File: config.mk
export PLATFORM = ihp-sg13g2
export DESIGN_NAME = alu_share_arbiter
export DESIGN_NICKNAME = d
export VERILOG_FILES = /design/src/rtl/alu_share_arbiter.sv
export SDC_FILE = /design/constraint.sdc
export NUM_CORES = 1
export LEC_CHECK = 0
export CORE_MARGIN = 22
export CORE_UTILIZATION = 30
export DETAILED_ROUTE_END_ITERATION = 8
export DONT_BUFFER_PORTS = 1
export SLEW_MARGIN = 10
export SYNTH_ARGS = -nofsm -noshare
export SYNTH_HDL_FRONTEND = slang
export SYNTH_SLANG_ARGS = --single-unit
export TNS_END_PERCENT = 1
File: constraint.sdc
create_clock -name clk -period 1.55 [get_ports clk]
set_input_delay 0.2325 -clock clk [delete_from_list [all_inputs] [get_ports clk]]
set_output_delay 0.2325 -clock clk [all_outputs]
set_load 0.01 [all_outputs]
File: src/rtl/alu_share_arbiter.sv
// rtl/alu_share_arbiter.sv - round-robin arbiter sharing one combinational ALU between two requesters
// Winner's operands are steered to the ALU and the result lands in a single tagged response register.
module alu_share_arbiter #(
    parameter int WIDTH = 32
) (
    input  logic             clk,
    input  logic             rst,
    input  logic             req0_valid,
    output logic             req0_ready,
    input  logic [2:0]       req0_op,
    input  logic [WIDTH-1:0] req0_a,
    input  logic [WIDTH-1:0] req0_b,
    input  logic             req1_valid,
    output logic             req1_ready,
    input  logic [2:0]       req1_op,
    input  logic [WIDTH-1:0] req1_a,
    input  logic [WIDTH-1:0] req1_b,
    output logic [2:0]       alu_op,
    output logic [WIDTH-1:0] alu_a,
    output logic [WIDTH-1:0] alu_b,
    input  logic [WIDTH-1:0] alu_result,
    output logic             rsp_valid,
    input  logic             rsp_ready,
    output logic             rsp_id,
    output logic [WIDTH-1:0] rsp_data,
    output logic [15:0]      busy_cycles
);

    logic             r_last_grant;
    logic             r_rsp_valid;
    logic             r_rsp_id;
    logic [WIDTH-1:0] r_rsp_data;
    logic [15:0]      r_busy_cycles;

    logic w_free;
    logic w_grant0;
    logic w_grant1;
    logic w_any_grant;

    // On a tie the requester that did not win last time gets the slot.
    assign w_free      = !r_rsp_valid || rsp_ready;
    assign w_grant0    = !rst && w_free && req0_valid && (!req1_valid || r_last_grant);
    assign w_grant1    = !rst && w_free && req1_valid && (!req0_valid || !r_last_grant);
    assign w_any_grant = w_grant0 || w_grant1;

    assign req0_ready  = w_grant0;
    assign req1_ready  = w_grant1;

    always_comb begin
        alu_op = 3'b000;
        alu_a  = '0;
        alu_b  = '0;
        if (w_grant0) begin
            alu_op = req0_op;
            alu_a  = req0_a;
            alu_b  = req0_b;
        end else if (w_grant1) begin
            alu_op = req1_op;
            alu_a  = req1_a;
            alu_b  = req1_b;
        end
    end

    always_ff @(posedge clk) begin
        if (rst) begin
            r_rsp_valid   <= 1'b0;
            r_rsp_id      <= 1'b0;
            r_rsp_data    <= '0;
            r_busy_cycles <= 16'd0;
            r_last_grant  <= 1'b1;
        end else if (w_any_grant) begin
            r_rsp_valid   <= 1'b1;
            r_rsp_id      <= w_grant1;
            r_rsp_data    <= alu_result;
            r_last_grant  <= w_grant1;
            if (r_busy_cycles != 16'hFFFF) begin
                r_busy_cycles <= r_busy_cycles + 16'd1;
            end
        end else if (r_rsp_valid && rsp_ready) begin
            r_rsp_valid   <= 1'b0;
        end
    end

    assign rsp_valid   = r_rsp_valid;
    assign rsp_id      = r_rsp_id;
    assign rsp_data    = r_rsp_data;
    assign busy_cycles = r_busy_cycles;

endmodule

File: ihp-sg13g2_excerpts/config.mk
# Excerpt of ihp-sg13g2/config.mk
# The design's config.mk overrides what is set with ?=.
export DONT_USE_CELLS += \
sg13g2_lgcp_1 \
sg13g2_sighold \
sg13g2_slgcp_1 \
sg13g2_dfrbp_2
export CORE_MARGIN ?= 17.5
export PLACE_DENSITY ?= 0.65
export MIN_ROUTING_LAYER    ?= Metal2
export MAX_ROUTING_LAYER    ?= Metal5
File: ihp-sg13g2_excerpts/tech.lef
# Excerpt of ihp-sg13g2/lef/sg13g2_tech.lef
LAYER Metal2
  TYPE ROUTING ;
  DIRECTION VERTICAL ;
  PITCH 0.48 ;
  WIDTH 0.20 ;
END Metal2
LAYER Metal3
  TYPE ROUTING ;
  DIRECTION HORIZONTAL ;
  PITCH 0.42 ;
  WIDTH 0.20 ;
END Metal3
LAYER Metal4
  TYPE ROUTING ;
  DIRECTION VERTICAL ;
  PITCH 0.48 ;
  WIDTH 0.20 ;
END Metal4
LAYER Metal5
  TYPE ROUTING ;
  DIRECTION HORIZONTAL ;
  PITCH 0.42 ;
  WIDTH 0.20 ;
END Metal5
# Excerpt of ihp-sg13g2/lef/sg13g2_stdcell.lef
SITE CoreSite
  CLASS CORE ;
  SIZE 0.48 BY 3.78 ;
END CoreSite
File: ihp-sg13g2_excerpts/setRC.tcl
# Excerpt of ihp-sg13g2/setRC.tcl
# Resistance in kohm and capacitance in pF, per um of wire. Final timing uses extracted values instead.
set_layer_rc -layer Metal2 -resistance 2.53519E-03 -capacitance 1.69121E-04
set_layer_rc -layer Metal3 -resistance 1.54329E-03 -capacitance 1.82832E-04
set_layer_rc -layer Metal4 -resistance 6.31424E-04 -capacitance 1.66454E-04
set_layer_rc -layer Metal5 -resistance 6.84051E-04 -capacitance 8.57431E-05
set_wire_rc -signal -resistance 2.07259E-03 -capacitance 1.73072E-04
set_wire_rc -clock -resistance 2.48603E-03 -capacitance 1.44812E-04
File: ihp-sg13g2_excerpts/cells.lib
/* Excerpt of the cell library that the flow read, with its values unchanged. It holds, for a
   selection of cell families, the type with the most total area after synthesis of run 1. Some
   cells of the worst setup path after layout of run 1 are included. Delay tables are given for some
   arcs of that path. Further tables are examples, with their first few index points only. Other
   cells, attributes and tables are omitted. */
/* ihp-sg13g2/lib/sg13g2_stdcell_typ_1p20V_25C.lib */
library (sg13g2_stdcell_typ_1p20V_25C) {
  delay_model : table_lookup;
  capacitive_load_unit (1,pf);
  leakage_power_unit : "1pW";
  time_unit : "1ns";
  voltage_unit : "1V";
  nom_temperature : 25;
  nom_voltage : 1.2;
  operating_conditions (sg13g2_stdcell_typ_1p20V_25C) {
    process : 1;
    temperature : 25;
    voltage : 1.2;
  }
  lu_table_template (TIMING_DELAY_7x7ds1) {
    variable_1 : input_net_transition;
    variable_2 : total_output_net_capacitance;
  }
  power_lut_template (passive_POWER_7x1ds1) {
    variable_1 : input_transition_time;
  }
  cell (sg13g2_a22oi_1) {
    area : 10.8486;
    cell_leakage_power : 138.865;
    pin (Y) {
      direction : "output";
      function : "!((A1*A2)+(B1*B2))";
    }
    pin (A1) {
      direction : "input";
      capacitance : 0.00310361;
    }
    pin (A2) {
      direction : "input";
      capacitance : 0.00309569;
    }
    pin (B1) {
      direction : "input";
      capacitance : 0.00303787;
    }
    pin (B2) {
      direction : "input";
      capacitance : 0.00301539;
    }
  }
  cell (sg13g2_buf_4) {
    area : 14.5152;
    pin (X) {
      direction : "output";
      function : "A";
      timing () {
        related_pin : "A";
        timing_sense : positive_unate;
        timing_type : combinational;
        cell_rise (TIMING_DELAY_7x7ds1) {
          index_1 ("0.0186, 0.0966, 0.174, 0.3294, 0.6408, 1.263, 2.5074");
          index_2 ("0.001, 0.0936, 0.156, 0.2592, 0.432, 0.72, 1.2");
          values ( \
            "0.0708627, 0.146472, 0.190494, 0.262318, 0.382614, 0.582578, 0.915767", \
            "0.112562, 0.189354, 0.233147, 0.305124, 0.425221, 0.625319, 0.958699", \
            "0.142069, 0.221334, 0.264958, 0.336668, 0.456993, 0.657009, 0.989728", \
            "0.186016, 0.270647, 0.313167, 0.384914, 0.504516, 0.704125, 1.03711", \
            "0.250398, 0.343617, 0.387176, 0.458528, 0.576566, 0.774763, 1.10751", \
            "0.343592, 0.452729, 0.497676, 0.567669, 0.685707, 0.882699, 1.21466", \
            "0.476174, 0.609273, 0.659483, 0.731131, 0.84833, 1.04444, 1.3752" \
          );
        }
      }
    }
    pin (A) {
      direction : "input";
      capacitance : 0.00370215;
    }
  }
  cell (sg13g2_dfrbpq_1) {
    area : 48.9888;
    cell_leakage_power : 510.516;
    pin (Q) {
      direction : "output";
      function : "IQ";
      timing () {
        related_pin : "CLK";
        timing_sense : non_unate;
        timing_type : rising_edge;
        cell_fall (TIMING_DELAY_7x7ds1) {
          index_1 ("0.0186, 0.0966, 0.174, 0.3294, 0.6408, 1.263, 2.5074");
          index_2 ("0.001, 0.0234, 0.039, 0.0648, 0.108, 0.18, 0.3");
          values ( \
            "0.154285, 0.209118, 0.243731, 0.300859, 0.396453, 0.555453, 0.820278", \
            "0.191894, 0.246853, 0.281603, 0.338701, 0.434144, 0.593605, 0.857955", \
            "0.217177, 0.272107, 0.306819, 0.363899, 0.459339, 0.618299, 0.883161", \
            "0.253708, 0.308658, 0.343414, 0.400468, 0.495945, 0.654813, 0.919667", \
            "0.304544, 0.359502, 0.394272, 0.451322, 0.546755, 0.705678, 0.97054", \
            "0.373717, 0.428682, 0.463415, 0.520528, 0.615938, 0.774976, 1.03977", \
            "0.460282, 0.51517, 0.549932, 0.607023, 0.702482, 0.861511, 1.12629" \
          );
        }
      }
    }
    pin (CLK) {
      direction : "input";
      capacitance : 0.00276968;
      internal_power () {
        rise_power (passive_POWER_7x1ds1) {
          index_1 ("0.0186, 0.0966, 0.174");
          values ( \
            "0.0110468, 0.0106605, 0.0106869" \
          );
        }
      }
    }
    pin (D) {
      direction : "input";
      capacitance : 0.00141962;
    }
    pin (RESET_B) {
      direction : "input";
      capacitance : 0.00508666;
    }
    ff (IQ,IQN) {
      clear : "RESET_B'";
      clocked_on : "CLK";
      next_state : "D";
    }
  }
  cell (sg13g2_nand2_1) {
    area : 7.2576;
    cell_leakage_power : 81.2456;
    pin (Y) {
      direction : "output";
      function : "!(A*B)";
    }
    pin (A) {
      direction : "input";
      capacitance : 0.00288593;
    }
    pin (B) {
      direction : "input";
      capacitance : 0.00297812;
    }
  }
  cell (sg13g2_nor2b_2) {
    area : 12.7008;
    pin (Y) {
      direction : "output";
      function : "!(A+!B_N)";
      timing () {
        related_pin : "B_N";
        timing_sense : positive_unate;
        timing_type : combinational;
        cell_fall (TIMING_DELAY_7x7ds1) {
          index_1 ("0.0186, 0.0966, 0.174, 0.3294, 0.6408, 1.263, 2.5074");
          index_2 ("0.001, 0.0468, 0.078, 0.1296, 0.216, 0.36, 0.6");
          values ( \
            "0.0700496, 0.129777, 0.165906, 0.225027, 0.323606, 0.48757, 0.760409", \
            "0.10684, 0.167617, 0.203814, 0.262942, 0.361491, 0.525297, 0.798196", \
            "0.131482, 0.193655, 0.229943, 0.288948, 0.387458, 0.551188, 0.823979", \
            "0.167015, 0.232196, 0.268586, 0.327501, 0.425947, 0.58955, 0.86224", \
            "0.215332, 0.287361, 0.323522, 0.382323, 0.480558, 0.643812, 0.916196", \
            "0.274089, 0.357559, 0.395418, 0.454866, 0.552959, 0.715062, 0.986886", \
            "0.34411, 0.448151, 0.490401, 0.55192, 0.649445, 0.813403, 1.08365" \
          );
        }
      }
    }
    pin (A) {
      direction : "input";
      capacitance : 0.00567165;
    }
    pin (B_N) {
      direction : "input";
      capacitance : 0.00268047;
    }
  }
}
## Use of the excerpt's cells after synthesis of run 1

Instances and area:

| library cell | count | area (µm²) |
|---|---|---|
| dfrbpq_1 | 51 | 2498.4 |
| a22oi_1 | 67 | 726.9 |
| nand2_1 | 69 | 500.8 |
| buf_4 | 1 | 14.5 |
| other types (23) | 210 | 1703.7 |
| all cells | 398 | 5444.3 |

## Worst setup path after layout of run 1, arc by arc

Loads are pin plus wire capacitance. Wire resistance can move a delay away from a plain table lookup.

| launch | value |
|---|---|
| path type | register -> output |
| clock arrival at the launching flip-flop | 0.2274 ns |

Arcs:

| library cell | arc | transitions | wire delay to the input (ns) | input slew (ns) | fanout | load (pF) | cell delay (ns) |
|---|---|---|---|---|---|---|---|
| dfrbpq_1 | CLK -> Q | rise -> fall | 0.0000 | 0.0480 | 2 | 0.0058 | 0.1801 |
| nor2b_2 | B_N -> Y | fall -> fall | 0.0000 | 0.0272 | 2 | 0.0139 | 0.0908 |
| nor2_2 | B -> Y | fall -> rise | 0.0002 | 0.0379 | 2 | 0.0078 | 0.0578 |
| and3_2 | B -> X | rise -> rise | 0.0001 | 0.0514 | 3 | 0.0178 | 0.1673 |
| buf_8 | A -> X | rise -> rise | 0.0002 | 0.0602 | 4 | 0.0270 | 0.0862 |
| buf_4 | A -> X | rise -> rise | 0.0002 | 0.0281 | 7 | 0.0355 | 0.1040 |
| buf_8 | A -> X | rise -> rise | 0.0003 | 0.0505 | 5 | 0.0275 | 0.0817 |
| buf_8 | A -> X | rise -> rise | 0.0003 | 0.0278 | 8 | 0.0320 | 0.0724 |
| a22oi_1 | A1 -> Y | rise -> fall | 0.0002 | 0.0288 | 1 | 0.0147 | 0.1078 |
| inv_2 | A -> Y | fall -> rise | 0.0003 | 0.1063 | 1 | 0.0155 | 0.0650 |

| at the end point | value |
|---|---|
| arrival | 1.2426 ns |
| data required time | 1.3175 ns |
| path slack | 0.0749 ns |

==> summary.md, run 1 <==
| Metric | Value |
|---|---|
| Register Area | 2500 µm² |
| Worst Path Max Fanout | 8 |
| DR vias | 3123 |
| Power Density | 425 nW/µm² |
| Pint | 0.00219 W |
| Final Max Slew Viols | 0 |
| Multi-input gate area | 2300 µm² |
| Mapped cell area | 5450 µm² |
| Setup Skew | 4.22 ps |
| Area fraction of the dominant cell type after synthesis | 45.9% |
| Hpwl dp | 16800 µm |
| DRC Markers | 0 |
| Area Overhead vs Synth | 17.7% |
| Overflow after GRT | 0 |
| Die area | 31900 µm² |
| CP Class | reg -> out |
| Hold Buf Count CTS | 0 |
| Die Height | 179 µm |
| Synthesized area per cell | 13.7 µm² |
| Placer Congestion | 0.582 |
| Initial DRC count | 182 |
| Largest cells by area after synthesis | dfrbpq_1 46%, a22oi_1 13%, nand2_1 9.2% |
| IO Pins | 290 |
| Worst Max-Slew Pin Slew | 273 ps |
| Nets@finish | 649 |
| Commonest non-fill, non-tap cell in the layout | nand2_1 |
| Yosys reg bits | 51 |
| Lkg Pwr | 730 nW |
| Max-fanout violation count | 0 |
| Synth unique cells | 27 |
| Worst Hold Path EP | busy_cycles[1] |
| Routed WL | 19300 µm |
| Most frequent cells in the layout | 69 x nand2_1, 67 x a22oi_1, 65 x inv_1, 51 x dfrbpq_1, 51 x tiehi |
| Power share of the sequential group | 68.9% |
| Max-cap violations | 0 |
| WP data arrival | 1240 ps |
| Worst skew pair latency | 230 ps |
| CP Launch Type | flop |
| Routed Antenna Nets | 0 |
| Max stage delay cell, worst path | dfrbpq_1 |
| Fillers | 1180 |
| Tapcell Cnt | 0 |
| Vias per Instance | 6.49 |
| Worst hold path startpoint | rst |
| Register area share after synthesis | 45.9% |
| Initial Utilization | 30.6% |
| Crit path cell chain | nor2b_2, nor2_2, and3_2, buf_8, buf_4, buf_8, buf_8, a22oi_1, inv_2 |
| Placed Instances | 463 |
| Die extent in x | 179 µm |
| FP Rows | 35 |
| Worst path max stage delay | 180 ps |
| CP required | 1320 ps |
| Port bufs | 0 |
| Share of layout cells above drive strength 1 | 11.6% |
| First-pass GRT wire length | 26000 µm |
| Outcome | finished clean |
| Crit share post-route | 95.2% |
| Final core utilization | 36.0% |
| Tmin final | 1480 ps |
| CTS tree | built |
| Final hold viol count | 0 |
| Cts bufs inserted | 9 |
| Core area | 17800 µm² |
| Total track usage | 7.70% |
| Largest net degree at the start of global routing | 53 |
| R2R Setup Slk | 120 ps |
| R2R Path End | busy_cycles[4] |
| WL per Instance | 40.1 µm |
| Net Switching | 0.000535 W |
| Max clock buf depth | 2 |
| Leading area contributor after synthesis | dfrbpq_1 |
| Worst hold path class | in -> reg |
| CTS root buf | buf_4 |
| R2r worst-path depth | 6 |
| Cells after synthesis | 398 |
| Ys Warns | 1 |
| RSZ-0062 raised after global routing | yes |
| H-tree depth | 3 |
| Clock-pin slew on the worst setup and hold paths | 50 ps |
| Slew margin rel. | 89.1% |
| VDD IR max | 5.52 mV |
| Clock Power Share | 18.9% |
| Layout Cells excl Fill | 481 |
| Diode count | 0 |
| FMAX | 678 MHz |
| Final setup viols | 0 |
| Vias in the first global route | 3029 |
| Antenna violations before repair | 0 |
| CP Capture Type | output port |
| Hold depth | 1 |
| Combinational share of power | 12.2% |
| CP dominant cell by count | buf_8 |
| Critical register-to-register path startpoint | busy_cycles[1] |
| Setup TNS | 0 ps |
| Drt first pass iters | 4 |
| CTS Sinks | 51 |
| Sw Share | 19.6% |
[power groups by stage]
stage | sequential (W) | combinational [W] | clock (W)
finish | 0.00188 | 0.000332 | 0.000514
CTS | 0.00188 | 0.000317 | 0.000548
global route | 0.00188 | 0.000360 | 0.000589
global placement | 0.00190 | 0.000271 | 0
floorplan | 0.00189 | 0.000209 | 0
detailed placement | 0.00191 | 0.000279 | 0
[per-stage QoR]
stage | instance area [µm²] | power (W) | hold slack (ps) | setup slack [ps]
2_1_floorplan | 5810 | 0.00210 | 303 | 337
3_3_place_gp | 5920 | 0.00218 | 312 | -11.5
3_5_place_dp | 5920 | 0.00218 | 314 | -90.7
4_1_cts | 6310 | 0.00274 | 55.3 | 0.0184
5_1_grt | 6410 | 0.00283 | 30.7 | -27.2
6_report | 6410 | 0.00272 | 56.1 | 74.9
[area by class of cell]
class	instances	area share [%]
sequential	51	39.0
multi-input combinational	241	35.9
timing repair buffer	50	10.2
inverter	74	6.68
tie	51	5.78
clock buffer	9	2.04
clock inverter	5	0.425
[state kept, by name (all words and copies together), names as in the netlist]
| name | cells |
|---|---|
| rsp_data | 32 |
| busy_cycles | 16 |
| r_last_grant | 1 |
| rsp_id | 1 |
| rsp_valid | 1 |
[Yosys cell counts]
cell,number
a21oi_1,37
a221oi_1,2
a22oi_1,67
and2_1,1
and3_1,5
and4_1,3
buf_1,24
buf_2,6
buf_4,1
dfrbpq_1,51
inv_1,74
mux2_1,1
nand2_1,69
nand2b_1,2
nand3_1,5
nand4_1,4
nor2_1,10
nor2b_1,4
nor3_1,7
nor3_2,1
nor4_1,3
nor4_2,1
o21ai_1,8
or2_1,1
or3_1,6
tiehi,1
xnor2_1,4
[per-layer routing]
layer / part of all wire [%] / global-route usage (%) / routed length (µm)
Metal2: 56 / 19.6 / 10700
Metal3: 41 / 11.8 / 7900
Metal4: 2.8 / 0.332 / 532
Metal5: 0.67 / 0.123 / 129
[critical path: cells and delay by family, from the launching register on]
family | cells | cell delay [ps]
buffers and inverters | 5 | 410
AOI/OAI and AO/OA | 1 | 110
and+or+nand+nor | 3 | 320
DFF | 1 | 180
[timing repair]
item | in CTS | in global routing
cloned | 0 | 0
resized for setup | 43 | 18
endpoints found under the setup margin | 47 | 37
setup buffers | 1 | 4
pin swaps | 2 | 6
[cell families after synthesis]
kind of cell,after synthesis,synth area share (%)
buffers and inverters,105,11.9
AND/OR/NAND/NOR,122,19.3
multiplexers,1,0.333
flip-flops,51,45.9
AO/OA/AOI/OAI,114,21.4
other,1,0.133
XOR/XNOR,4,1.07
[how the worst max path moves through the flow]
stage / start / to / slack [ps]
finish: rsp_valid / alu_b[19] / 70
global route: rsp_valid / alu_b[19] / -30
CTS: rsp_valid / alu_b[19] / 0.02
detailed placement: rst / alu_b[19] / -90
global placement: rst / alu_b[3] / -10
floorplan: rst / alu_a[26] / 340
Note: power is estimated with default switching activity, not from simulation.
==> run 2: changes to the inputs <==
--- a/config.mk
+++ b/config.mk
@@ -5,7 +5,7 @@
 export SDC_FILE = /design/constraint.sdc
 export NUM_CORES = 1
 export LEC_CHECK = 0
-export CORE_MARGIN = 22
+export CORE_MARGIN = 20
 export CORE_UTILIZATION = 30
 export DETAILED_ROUTE_END_ITERATION = 8
 export DONT_BUFFER_PORTS = 1
==> run 2 against run 1 <==
Net effect:
- worst setup slack lost 17 ps
- critical path depth up 1
- sequential share of layout area decreased by 0.14 points
- power up 0.21%
- worst hold slack got worse by 2.1 ps
- clock power grew 1%
- largest cell class unchanged
==> summary.md, run 2 (synthesis gave the netlist of run 1 again) <==
| Metric | Value |
|---|---|
| Outcome | finished clean |
| WP data arrival | 1260 ps |
| Die Height | 175 µm |
| Worst Hold Path EP | rsp_data[30] |
| Worst skew pair latency | 230 ps |
| Tmin final | 1490 ps |
| RSZ-0062 raised after global routing | yes |
| Crit path cell chain | nor2b_2, nor2_2, and3_2, buf_8, buf_16, buf_16, buf_16, buf_16, a22oi_1, inv_1 |
| Die area | 30500 µm² |
| CP Capture Type | output port |
| Lkg Pwr | 702 nW |
| IO Pins | 290 |
| Max reg flops | 32 |
| Routed Antenna Nets | 0 |
| Worst Max-Slew Pin Slew | 319 ps |
| Initial DRC count | 158 |
| CTS tree | built |
| Setup Skew | 5.16 ps |
| Max-fanout violation count | 0 |
| Power Density | 424 nW/µm² |
| Slew margin rel. | 87.3% |
| Worst hold path startpoint | rst |
| Share of layout cells above drive strength 1 | 9.85% |
| Overflow after GRT | 0 |
| Max-cap violations | 0 |
| CP required | 1320 ps |
| R2r worst-path depth | 5 |
| Hold depth | 1 |
| Tapcell Cnt | 0 |
| First-pass GRT wire length | 25000 µm |
| FP Rows | 34 |
| Fillers | 1124 |
| R2R Setup Slk | 180 ps |
| Total track usage | 7.57% |
| Cts bufs inserted | 9 |
| Vias in the first global route | 2874 |
| Core area | 17300 µm² |
| Max clock buf depth | 2 |
| R2R Path End | busy_cycles[14] |
| Max stage delay cell, worst path | dfrbpq_1 |
| Routed WL | 18000 µm |
| Final core utilization | 37.3% |
| Area Overhead vs Synth | 18.3% |
| Nets@finish | 645 |
| Clock-pin slew on the worst setup and hold paths | 50 ps |
| Most frequent cells in the layout | 74 x inv_1, 69 x nand2_1, 67 x a22oi_1, 51 x tiehi, 48 x dfrbpq_1 |
| Hpwl dp | 15700 µm |
| Port bufs | 0 |
| Worst hold path class | in -> reg |
| Die extent in x | 175 µm |
| DRC Markers | 0 |
| Vias per Instance | 6.18 |
| WHS | 54.0 ps |
| CP Class | reg -> out |
| Placer Congestion | 0.697 |
| Worst path max stage delay | 180 ps |
| Final hold viol count | 0 |
| Antenna violations before repair | 0 |
| WL Metal4 | 603 µm |
| Final setup viols | 0 |
| CTS root buf | buf_4 |
| Diode count | 0 |
| Worst Path Max Fanout | 8 |
| Critical register-to-register path startpoint | busy_cycles[1] |
| CTS Sinks | 51 |
| Largest net degree at the start of global routing | 53 |
| Metal3 WL | 7590 µm |
| VDD IR max | 2.76 mV |
| CP Launch Type | flop |
| Initial Utilization | 31.5% |
| WL per Instance | 37.8 µm |
| Commonest non-fill, non-tap cell in the layout | inv_1 |
| Drt first pass iters | 4 |
| Final Max Slew Viols | 0 |
| H-tree depth | 3 |
| Crit share post-route | 96.3% |
| WL Metal2 | 9790 µm |
| CP dominant cell by count | buf_16 |
| DR vias | 2946 |
| FMAX | 670 MHz |
==> run 2: routing by layer <==
layer | vias to the layer above | track usage, % | part of all wire, %
Metal5 | - | 0.0688 | 0.24
Metal4 | 4 | 0.236 | 3.3
Metal3 | 99 | 11.8 | 42
Metal2 | 1359 | 19.0 | 54
Metal1 | 1484 | - | -
==> run 2: report_power, final <==
| part | internal, W | total (W) | switching, W |
|---|---|---|---|
| Clock | 0.000224 | 0.000519 | 0.000294 |
| Combinational | 0.000130 | 0.000332 | 0.000202 |
| Sequential | 0.00184 | 0.00188 | 0.0000372 |
| Total | 0.00219 | 0.00273 | 0.000534 |
==> run 2: area by class of cell <==
type,count,area [µm²],share of cell area [%]
flip-flops and latches,51,2500,38.9
multi-input cells,241,2300,35.7
repair buffers,46,699,10.8
inverters,74,412,6.39
tie cells,51,370,5.74
clock buffers,9,131,2.03
clock inverters,5,27.2,0.422
==> run 2: worst max-delay path by stage <==
stage | from | endpoint | slack [ps] | cells past startpoint
6_report | rsp_valid | alu_a[17] | 60 | 10
3_5_place_dp | rst | alu_b[12] | -50 | 8
2_1_floorplan | rst | alu_a[26] | 340 | 7
3_3_place_gp | rst | alu_b[12] | 20 | 8
4_1_cts | rsp_valid | alu_b[12] | 5 | 9
5_1_grt | rsp_valid | alu_a[17] | -50 | 10
==> run 2: repair_timing <==
action,in CTS,in global routing
setup endpoints to repair,47,32
resized for setup,29,12
hold buffers,0,0
pin swaps,4,3
setup buffers,4,0
==> run 2: through the flow <==
| stage | power [W] | worst slack, ps | std cells | setup TNS [ps] | area, µm² |
|---|---|---|---|---|---|
| 3_3_place_gp | 0.00219 | 18.2 | 457 | 0 | 5990 |
| 4_1_cts | 0.00275 | 4.75 | 477 | 0 | 6390 |
| 6_report | 0.00273 | 58.0 | 477 | 0 | 6440 |
| 3_5_place_dp | 0.00220 | -54.7 | 459 | -366 | 6010 |
| 5_1_grt | 0.00284 | -46.2 | 477 | -337 | 6440 |
| 2_1_floorplan | 0.00210 | 337 | 448 | 0 | 5810 |
==> run 2: worst max-delay path: cells and delay by family, from the launching register on <==
kind                   cells  cell delay [ps]
buffers and inverters      6              450
and+or+nand+nor            3              330
DFF                        1              180
AOI/OAI and AO/OA          1               70
==> run 3: changes to the inputs <==
--- a/config.mk
+++ b/config.mk
@@ -6,7 +6,7 @@
 export NUM_CORES = 1
 export LEC_CHECK = 0
 export CORE_MARGIN = 20
-export CORE_UTILIZATION = 30
+export CORE_UTILIZATION = 45
 export DETAILED_ROUTE_END_ITERATION = 8
 export DONT_BUFFER_PORTS = 1
 export SLEW_MARGIN = 10
==> constraint.sdc (replaced) <==
create_clock -name clk -period 1.55 [get_ports clk]
set_input_delay 0.155 -clock clk [delete_from_list [all_inputs] [get_ports clk]]
set_output_delay 0.155 -clock clk [all_outputs]
set_load 0.01 [all_outputs]
==> run 3 against run 2 <==
Net effect:
- design area decreased by 3.1%
- clock power decreased by 2%
- global-route usage up 2.8 points
- die area is 26% lower
- via count increased by 7.1%
- first-iteration DRC count increased by 4.4%
- critical path depth decreased by 3
- critical path type unchanged
- critical endpoint is now alu_b[30]
- largest cell class unchanged
==> summary.md, run 3 (synthesis gave the netlist of run 1 again) <==
| Metric | Value |
|---|---|
| FMAX | 690 MHz |
| CP Launch Type | flop |
| Commonest non-fill, non-tap cell in the layout | inv_1 |
| Nets@finish | 659 |
| WP data arrival | 1290 ps |
| CTS root buf | buf_4 |
| CP Class | reg -> out |
| Initial Utilization | 47.0% |
| Placed cell area | 5930 µm² |
| VDD IR max | 4.03 mV |
| H-tree depth | 3 |
| Port bufs | 0 |
| Cts bufs inserted | 9 |
| Overflow after GRT | 0 |
| Slew margin rel. | 89.0% |
| Setup Skew | 2.12 ps |
| Routed Antenna Nets | 0 |
| IO Pins | 290 |
| Hpwl dp | 15400 µm |
| Crit share post-route | 93.5% |
| WHS | 23.1 ps |
| Drt first pass iters | 4 |
| Lkg Pwr | 345 nW |
| Final setup viols | 0 |
| DRC Markers | 0 |
| FP Rows | 28 |
| Worst hold path class | in -> reg |
| Vias in the first global route | 2862 |
| Worst Max-Slew Pin Slew | 276 ps |
| Max-fanout violation count | 0 |
| Clock Power Share | 18.9% |
| Fillers | 701 |
| Sw Share | 19.6% |
| Tapcell Cnt | 0 |
| Final instance area | 6250 µm² |
| Final Max Slew Viols | 0 |
| CTS Sinks | 51 |
| Placer Congestion | 0.659 |
| Final hold viol count | 0 |
| WL per Instance | 36.9 µm |
| Outcome | finished clean |
| Antenna violations before repair | 0 |
| Max reg flops | 32 |
| Die area | 22500 µm² |
| Vias per Instance | 6.43 |
| Largest net degree at the start of global routing | 43 |
| Area Overhead vs Synth | 14.7% |
| Power Density | 431 nW/µm² |
| Most frequent cells in the layout | 79 x inv_1, 69 x nand2_1, 67 x a22oi_1, 51 x dfrbpq_1, 51 x tiehi |
| Worst Path Max Fanout | 8 |
| Die extent in x | 150 µm |
| R2R Setup Slk | 160 ps |
| CP Capture Type | output port |
| Initial DRC count | 165 |
| First-pass GRT wire length | 24400 µm |
| Routed WL | 18100 µm |
| Total track usage | 10.3% |
| Diode count | 0 |
| Design Power | 0.00269 W |
| Clock-pin slew on the worst setup and hold paths | 50 ps |
| Worst skew pair latency | 230 ps |
| DR vias | 3156 |
| Tmin final | 1450 ps |
| Die Height | 150 µm |
| CTS tree | built |
| Net Switching | 0.000527 W |
| Max clock buf depth | 2 |
| Final core utilization | 53.9% |
| Combinational share of power | 11.4% |
| Pint | 0.00216 W |
| Max-cap violations | 0 |
| Power share of the sequential group | 69.7% |
| Share of layout cells above drive strength 1 | 5.50% |
| Core area | 11600 µm² |
| CP required | 1390 ps |
run 3: cell count changes in the layout (fill, tap and decap cells not counted), sizes merged:
cell / delta
dlygate4sd3: +4
buf: +10
run 3: worst max-delay path, cell delays in order (launching register included):
cell,delay (ps)
dfrbpq_1,190
nor2b_2,100
nor2_2,80
and3_2,190
buf_2,140
buf_1,160
a22oi_1,110
inv_1,90
run 3: path summary, 6_finish.rpt:
kind | start | end | depth (start not counted)
max | rsp_valid | alu_b[30] | 7
min | alu_result[22] | rsp_data[22] | 2
max reg2reg | busy_cycles[7] | busy_cycles[4] | 6
min reg2reg | rsp_data[15] | rsp_data[15] | 2
run 3: power by group through the flow:
stage / logic [W] / clock network, W / registers, W
after global routing: 0.000341 / 0.000573 / 0.00188
after detailed placement: 0.000278 / 0 / 0.00190
final: 0.000307 / 0.000507 / 0.00188
after global placement: 0.000272 / 0 / 0.00190
after CTS: 0.000294 / 0.000527 / 0.00188
after floorplan: 0.000209 / 0 / 0.00189
run 3: per-stage QoR:
| step | std cells | setup TNS (ps) | setup WS, ps |
|---|---|---|---|
| after floorplan | 448 | 0 | 371 |
| after global placement | 462 | 0 | 241 |
| after detailed placement | 462 | 0 | 213 |
| after CTS | 478 | 0 | 5.50 |
| after global routing | 491 | -87.0 | -20.8 |
| final | 491 | 0 | 100 |
run 3: final cells by class:
class,count,area (µm²),share of cell area [%]
Clock inverter,5,27.2,0.436
Sequential cell,51,2500,40.0
Timing Repair Buffer,60,513,8.22
Clock buffer,9,131,2.09
Multi-Input combinational cell,241,2300,36.9
Inverter,74,403,6.45
Tie cell,51,370,5.93
run 3: metal layers:
layer   up-vias  wire length [µm]  GRT usage [%]  share of wire (%)
Metal1     1506                 -              -                  -
Metal2     1516              9200           25.9                 51
Metal3      132              7960           16.1                 44
Metal4        2               961          0.542                5.3
Metal5        -                13              0              0.072
run 3: what timing repair did:
item | CTS | global route
endpoints found under the setup margin | 28 | 48
gates resized for setup | 2 | 4
endpoints found under the hold margin | 42 | 2
hold buffers | 2 | 2
setup buffers | 0 | 4
pin swaps | 0 | 2
